<file path="config.mk">
export PLATFORM = ihp-sg13g2
export DESIGN_NAME = counter_sweep_ctrl
export DESIGN_NICKNAME = d
export VERILOG_FILES = /design/src/rtl/counter_sweep_ctrl.sv
export SDC_FILE = /design/constraint.sdc
export NUM_CORES = 1
export LEC_CHECK = 0
export ABC_AREA = 1
export BUFFER_PORTS_ARGS = -buffer_cell sg13g2_buf_2
export CAP_MARGIN = 10
export CORE_UTILIZATION = 50
export CTS_CLUSTER_DIAMETER = 40
export DETAILED_ROUTE_END_ITERATION = 8
export PLACE_DENSITY_LB_ADDON = 0.25
export SYNTH_ARGS = -nofsm -noshare
export SYNTH_HDL_FRONTEND = slang
export SYNTH_SLANG_ARGS = --single-unit
</file>
<file path="constraint.sdc">
create_clock -name clk -period 3.4 [get_ports clk]
set_clock_uncertainty 0.2 [all_clocks]
set_input_delay 0.51 -clock clk [delete_from_list [all_inputs] [get_ports clk]]
set_output_delay 0.51 -clock clk [all_outputs]
set_load 0.01 [all_outputs]
</file>
<file path="src/rtl/counter_sweep_ctrl.sv">
// Sweep controller for an external up/down counter: clears it, then runs `cycles`
// triangle sweeps 0..limit..1 while checking the counter's feedback every cycle.
module counter_sweep_ctrl #(
    parameter int WIDTH = 4
) (
    input  logic             clk,
    input  logic             reset,
    input  logic             start,
    input  logic             abort,
    input  logic [WIDTH-1:0] limit,
    input  logic [WIDTH-1:0] cycles,
    input  logic [WIDTH-1:0] count,
    output logic             cnt_enable,
    output logic             cnt_dir,
    output logic             cnt_clear,
    output logic             busy,
    output logic             done,
    output logic             error,
    output logic [WIDTH-1:0] sweeps_done
);

    typedef enum logic [2:0] {
        S_IDLE,
        S_CLEAR,
        S_UP,
        S_DOWN,
        S_FIN
    } state_t;

    localparam logic [WIDTH-1:0] ONE = WIDTH'(1);

    state_t           r_state;
    logic [WIDTH-1:0] r_expected;
    logic [WIDTH-1:0] r_limit;
    logic [WIDTH-1:0] r_cycles;
    logic [WIDTH-1:0] r_sweeps;
    logic             r_error;
    logic             r_hold;
    logic             r_cnt_enable;
    logic             r_cnt_dir;
    logic             r_cnt_clear;
    logic             r_busy;
    logic             r_done;

    state_t           w_state_next;
    logic [WIDTH-1:0] w_expected_next;
    logic [WIDTH-1:0] w_limit_next;
    logic [WIDTH-1:0] w_cycles_next;
    logic [WIDTH-1:0] w_sweeps_next;
    logic [WIDTH-1:0] w_sweeps_inc;
    logic             w_error_next;
    logic             w_hold_next;
    logic             w_mismatch;

    assign w_sweeps_inc = r_sweeps + ONE;
    assign w_mismatch   = (count != r_expected);

    always_comb begin
        w_state_next    = r_state;
        w_expected_next = r_expected;
        w_limit_next    = r_limit;
        w_cycles_next   = r_cycles;
        w_sweeps_next   = r_sweeps;
        w_error_next    = r_error;
        w_hold_next     = r_hold;

        if (abort && (r_state != S_IDLE)) begin
            w_state_next = S_IDLE;
            w_hold_next  = 1'b0;
        end else begin
            case (r_state)
                S_IDLE: begin
                    if (start && !abort) begin
                        w_limit_next  = limit;
                        w_cycles_next = cycles;
                        w_error_next  = 1'b0;
                        w_sweeps_next = '0;
                        // Degenerate runs wait one extra FIN cycle so done keeps the 2+2*L*C latency.
                        if ((limit == '0) || (cycles == '0)) begin
                            w_state_next = S_FIN;
                            w_hold_next  = 1'b1;
                        end else begin
                            w_state_next = S_CLEAR;
                        end
                    end
                end
                S_CLEAR: begin
                    w_expected_next = '0;
                    w_state_next    = S_UP;
                end
                S_UP: begin
                    if (w_mismatch) begin
                        w_error_next = 1'b1;
                        w_state_next = S_FIN;
                    end else begin
                        w_expected_next = r_expected + ONE;
                        if (r_expected == (r_limit - ONE)) begin
                            w_state_next = S_DOWN;
                        end
                    end
                end
                S_DOWN: begin
                    if (w_mismatch) begin
                        w_error_next = 1'b1;
                        w_state_next = S_FIN;
                    end else begin
                        w_expected_next = r_expected - ONE;
                        if (r_expected == ONE) begin
                            w_sweeps_next = w_sweeps_inc;
                            w_state_next  = (w_sweeps_inc == r_cycles) ? S_FIN : S_UP;
                        end
                    end
                end
                S_FIN: begin
                    if (r_hold) begin
                        w_hold_next = 1'b0;
                    end else begin
                        w_state_next = S_IDLE;
                    end
                end
                default: begin
                    w_state_next = S_IDLE;
                    w_hold_next  = 1'b0;
                end
            endcase
        end
    end

    always_ff @(posedge clk) begin
        if (!reset) begin
            r_state      <= S_IDLE;
            r_expected   <= '0;
            r_limit      <= '0;
            r_cycles     <= '0;
            r_sweeps     <= '0;
            r_error      <= 1'b0;
            r_hold       <= 1'b0;
            r_cnt_enable <= 1'b0;
            r_cnt_dir    <= 1'b1;
            r_cnt_clear  <= 1'b0;
            r_busy       <= 1'b0;
            r_done       <= 1'b0;
        end else begin
            r_state      <= w_state_next;
            r_expected   <= w_expected_next;
            r_limit      <= w_limit_next;
            r_cycles     <= w_cycles_next;
            r_sweeps     <= w_sweeps_next;
            r_error      <= w_error_next;
            r_hold       <= w_hold_next;
            // Outputs are decoded from the next state so they are registered yet still Moore.
            r_cnt_enable <= (w_state_next == S_UP) || (w_state_next == S_DOWN);
            r_cnt_dir    <= (w_state_next != S_DOWN);
            r_cnt_clear  <= (w_state_next == S_CLEAR);
            r_busy       <= (w_state_next != S_IDLE);
            r_done       <= (w_state_next == S_FIN) && !w_hold_next;
        end
    end

    assign cnt_enable  = r_cnt_enable;
    assign cnt_dir     = r_cnt_dir;
    assign cnt_clear   = r_cnt_clear;
    assign busy        = r_busy;
    assign done        = r_done;
    assign error       = r_error;
    assign sweeps_done = r_sweeps;

endmodule
</file>
==> impl_metrics.py <==
metrics = {
    "run_status": {
        "outcome": "completed",
    },
    "drt": {
        "wl_per_cell_um": 17.9,
        "wirelength_um": 4880,
        "viasPerCell": 5.18,
        "dr_wl_metal4_um": 77,
        "metal2_length_um": 2770,
        "dr_wl_metal3_um": 2030,
        "vias": 1410,
        "drtIter0Drc": 92,
        "ant_nets": 0,
        "first_pass_iters": 4,
        "drc": 0,
    },
    "power_and_ir_drop": {
        "leakage_nw": 136,
        "ir_drop_v": 0.00239,
        "cellPowerDensity_nw_per_um2": 184,
    },
    "grt": {
        "grt_start_max_net_pins": 9,
        "grt.overflow.total": 0,
        "grt_pass1_vias": 1450,
        "grt_use_total_pct": 5.87,
        "antenna_found_initial": 0,
        "grt_pass1_wl_um": 7970,
    },
    "setup_path": {
        "cp.arrival_ns": 1.38,
        "regToRegSetupSlack_ns": 1.89,
        "worstSetupStartpointType": "flip-flop",
        "r2r-end": "r_cycles[3]$_SDFFE_PN0P_",
        "r2r-start": "cnt_enable$_SDFF_PN0_",
        "end_kind": "flip-flop",
        "critical_path_class": "flip-flop to flip-flop",
        "critPathMaxFanout": 8,
        "worstPathRequired_ns": 3.27,
        "ff2ff_path_depth": 9,
    },
    "yosys": {
        "netlist_instances": 213,
        "seq_area_frac_synth_pct": 43.6,
        "yosys-top-cells-area": "dfrbpq_1 (44%), nand2_1 (11%), nor2_1 (6.7%)",
        "synth_seq_cells": 25,
        "syn_area_per_cell_um2": 13.2,
        "yosys.cell_types.count": 26,
        "ys_warn_count": 1,
        "synth_area_um2": 2810,
        "post-synth-top-area-cell": "dfrbpq_1",
        "yosysTopAreaCellShare_pct": 43.6,
    },
    "sta": {
        "tns_ns": 0,
        "rsz0062_at_grt": "no",
        "tightest_slew_ns": 0.186,
        "max_freq_mhz": 662,
        "max_slew_margin_pct": 92.6,
        "period_needed_ns": 1.51,
        "slew_viol_final": 0,
        "finalSetupViolCount": 0,
        "fanout_violations": 0,
        "hold_viol": 0,
        "period_share_pct": 44.4,
    },
    "placement": {
        "place_inst": 264,
        "gp_congestion": 0.473,
        "hpwl_um": 4030,
        "io_buffers": 25,
    },
    "final_layout": {
        "nets": 287,
        "area_delta_synth_final_pct": 17.4,
        "finalNonFillerCells": 272,
        "drive_above_1_share_pct": 15.8,
        "insertedDiodeCount": 0,
    },
    "clock_network": {
        "clkLatencyLatePin_ns": 0.19,
        "clkTransAtPathRegs_ns": 0.05,
        "root_buffer": "buf_4",
        "clock_path_buffers": 2,
        "tritoncts": "done",
        "cts_setup_buffers": 0,
        "clock-sinks": 25,
        "cts_buffers": 5,
        "htree_levels": 2,
        "hold_buffers": 0,
        "cts_resized": 0,
    },
    "floorplan": {
        "die-area_um2": 12100,
        "nWellTaps": 0,
        "core_area_um2": 5340,
        "fp.dieW_um": 110,
        "die_y_um": 110,
        "initial_utilization_pct": 52.6,
        "num_rows": 19,
        "io_pins": 26,
    },
    "hold_path": {
        "hold_start": "error$_SDFFE_PN0P_",
        "hold_path_class": "flip-flop to flip-flop",
        "min_to": "error$_SDFFE_PN0P_",
        "hold_depth": 2,
    },
    "flow_run": {
        "drv_cap": 0,
    },
}
## how the worst max path moves through the flow
| stage | from | endpoint | slack [ns] | cells after the start |
|---|---|---|---|---|
| finish | cnt_enable$_SDFF_PN0_ | r_cycles[3]$_SDFFE_PN0P_ | 1.89 | 9 |
| global route | cnt_enable$_SDFF_PN0_ | r_cycles[1]$_SDFFE_PN0P_ | 1.78 | 9 |
| CTS | cnt_enable$_SDFF_PN0_ | busy$_SDFF_PN0_ | 1.89 | 9 |
| detailed placement | abort | r_cycles[3]$_SDFFE_PN0P_ | 1.72 | 8 |
| global placement | abort | busy$_SDFF_PN0_ | 1.71 | 8 |
| floorplan | count[0] | r_expected[2]$_SDFFE_PN0P_ | 1.93 | 9 |
## layer usage
layer	global-route usage [%]	part of all wire, %	vias up
Metal3	8.82	42	13
Metal1	-	-	791
Metal4	0	1.6	0
Metal2	15.5	57	606
Metal5	0	0	-
## worst max-delay path: stages, from the launching register on
cell and delay [ns]:
dfrbpq_1 0.24, nor2_2 0.10, nand2_1 0.09, inv_2 0.05, and3_1 0.16, buf_1 0.19, inv_2 0.09, buf_1 0.13
o21ai_1 0.10, a21oi_1 0.05
## synthesized netlist by cell type, drive strengths merged
master	number
a21oi	18
a22oi	3
and3	1
buf	2
dfrbpq	25
inv	32
nand2	47
nand2b	2
nand3	14
nor2	29
nor2b	4
nor3	7
nor4	1
o21ai	15
or2	1
or4	1
tiehi	1
xnor2	6
xor2	4
## cell type report
class / count / area (µm²)
Clock inverter: 3 / 16.3
Tie cell: 25 / 181
Timing Repair Buffer: 29 / 256
Sequential cell: 25 / 1220
Fill cell: 320 / 2050
Clock buffer: 5 / 72.6
Inverter: 32 / 191
Multi-Input combinational cell: 153 / 1360
## flip-flops by register name, indices dropped and copies added (netlist names)
signal,count
r_cycles,4
r_expected,4
r_limit,4
sweeps_done,4
r_state,2
busy,1
cnt_clear,1
cnt_dir,1
cnt_enable,1
done,1
error,1
r_hold,1
## where the power goes
part / switching, mW / internal, mW
Clock: 0.0643 / 0.0570
Sequential: 0.00791 / 0.413
Combinational: 0.0384 / 0.0267
## cell families after synthesis
logic type,synth area share (%)
xor gates and xnor gates,5.17
other,0.258
AOI/OAI and AO/OA,12.0
and+or+nand+nor,31.1
DFF,43.6
buffers and inverters,7.88
## cell usage in the layout (no fill, tap or decap), drive strengths merged
master and instances:
a21oi 18, a22oi 3, and3 1, buf 34
dfrbpq 25, inv 35, nand2 47, nand2b 2
nand3 14, nor2 29, nor2b 4, nor3 7
nor4 1, o21ai 15, or2 1, or4 1
tiehi 25, xnor2 6, xor2 4
## stage by stage
stage	setup WS (ns)	power (mW)	utilization, %	hold slack (ns)	instance area, µm²
2_1_floorplan	1.93	0.470	-	0.0799	2980
3_3_place_gp	1.71	0.490	60.0	0.0993	3210
3_5_place_dp	1.72	0.491	60.0	0.104	3210
4_1_cts	1.89	0.612	61.7	0.117	3300
5_1_grt	1.78	0.631	61.7	0.135	3300
6_report	1.89	0.608	61.7	0.112	3300
(Power assumes the default switching activity.)
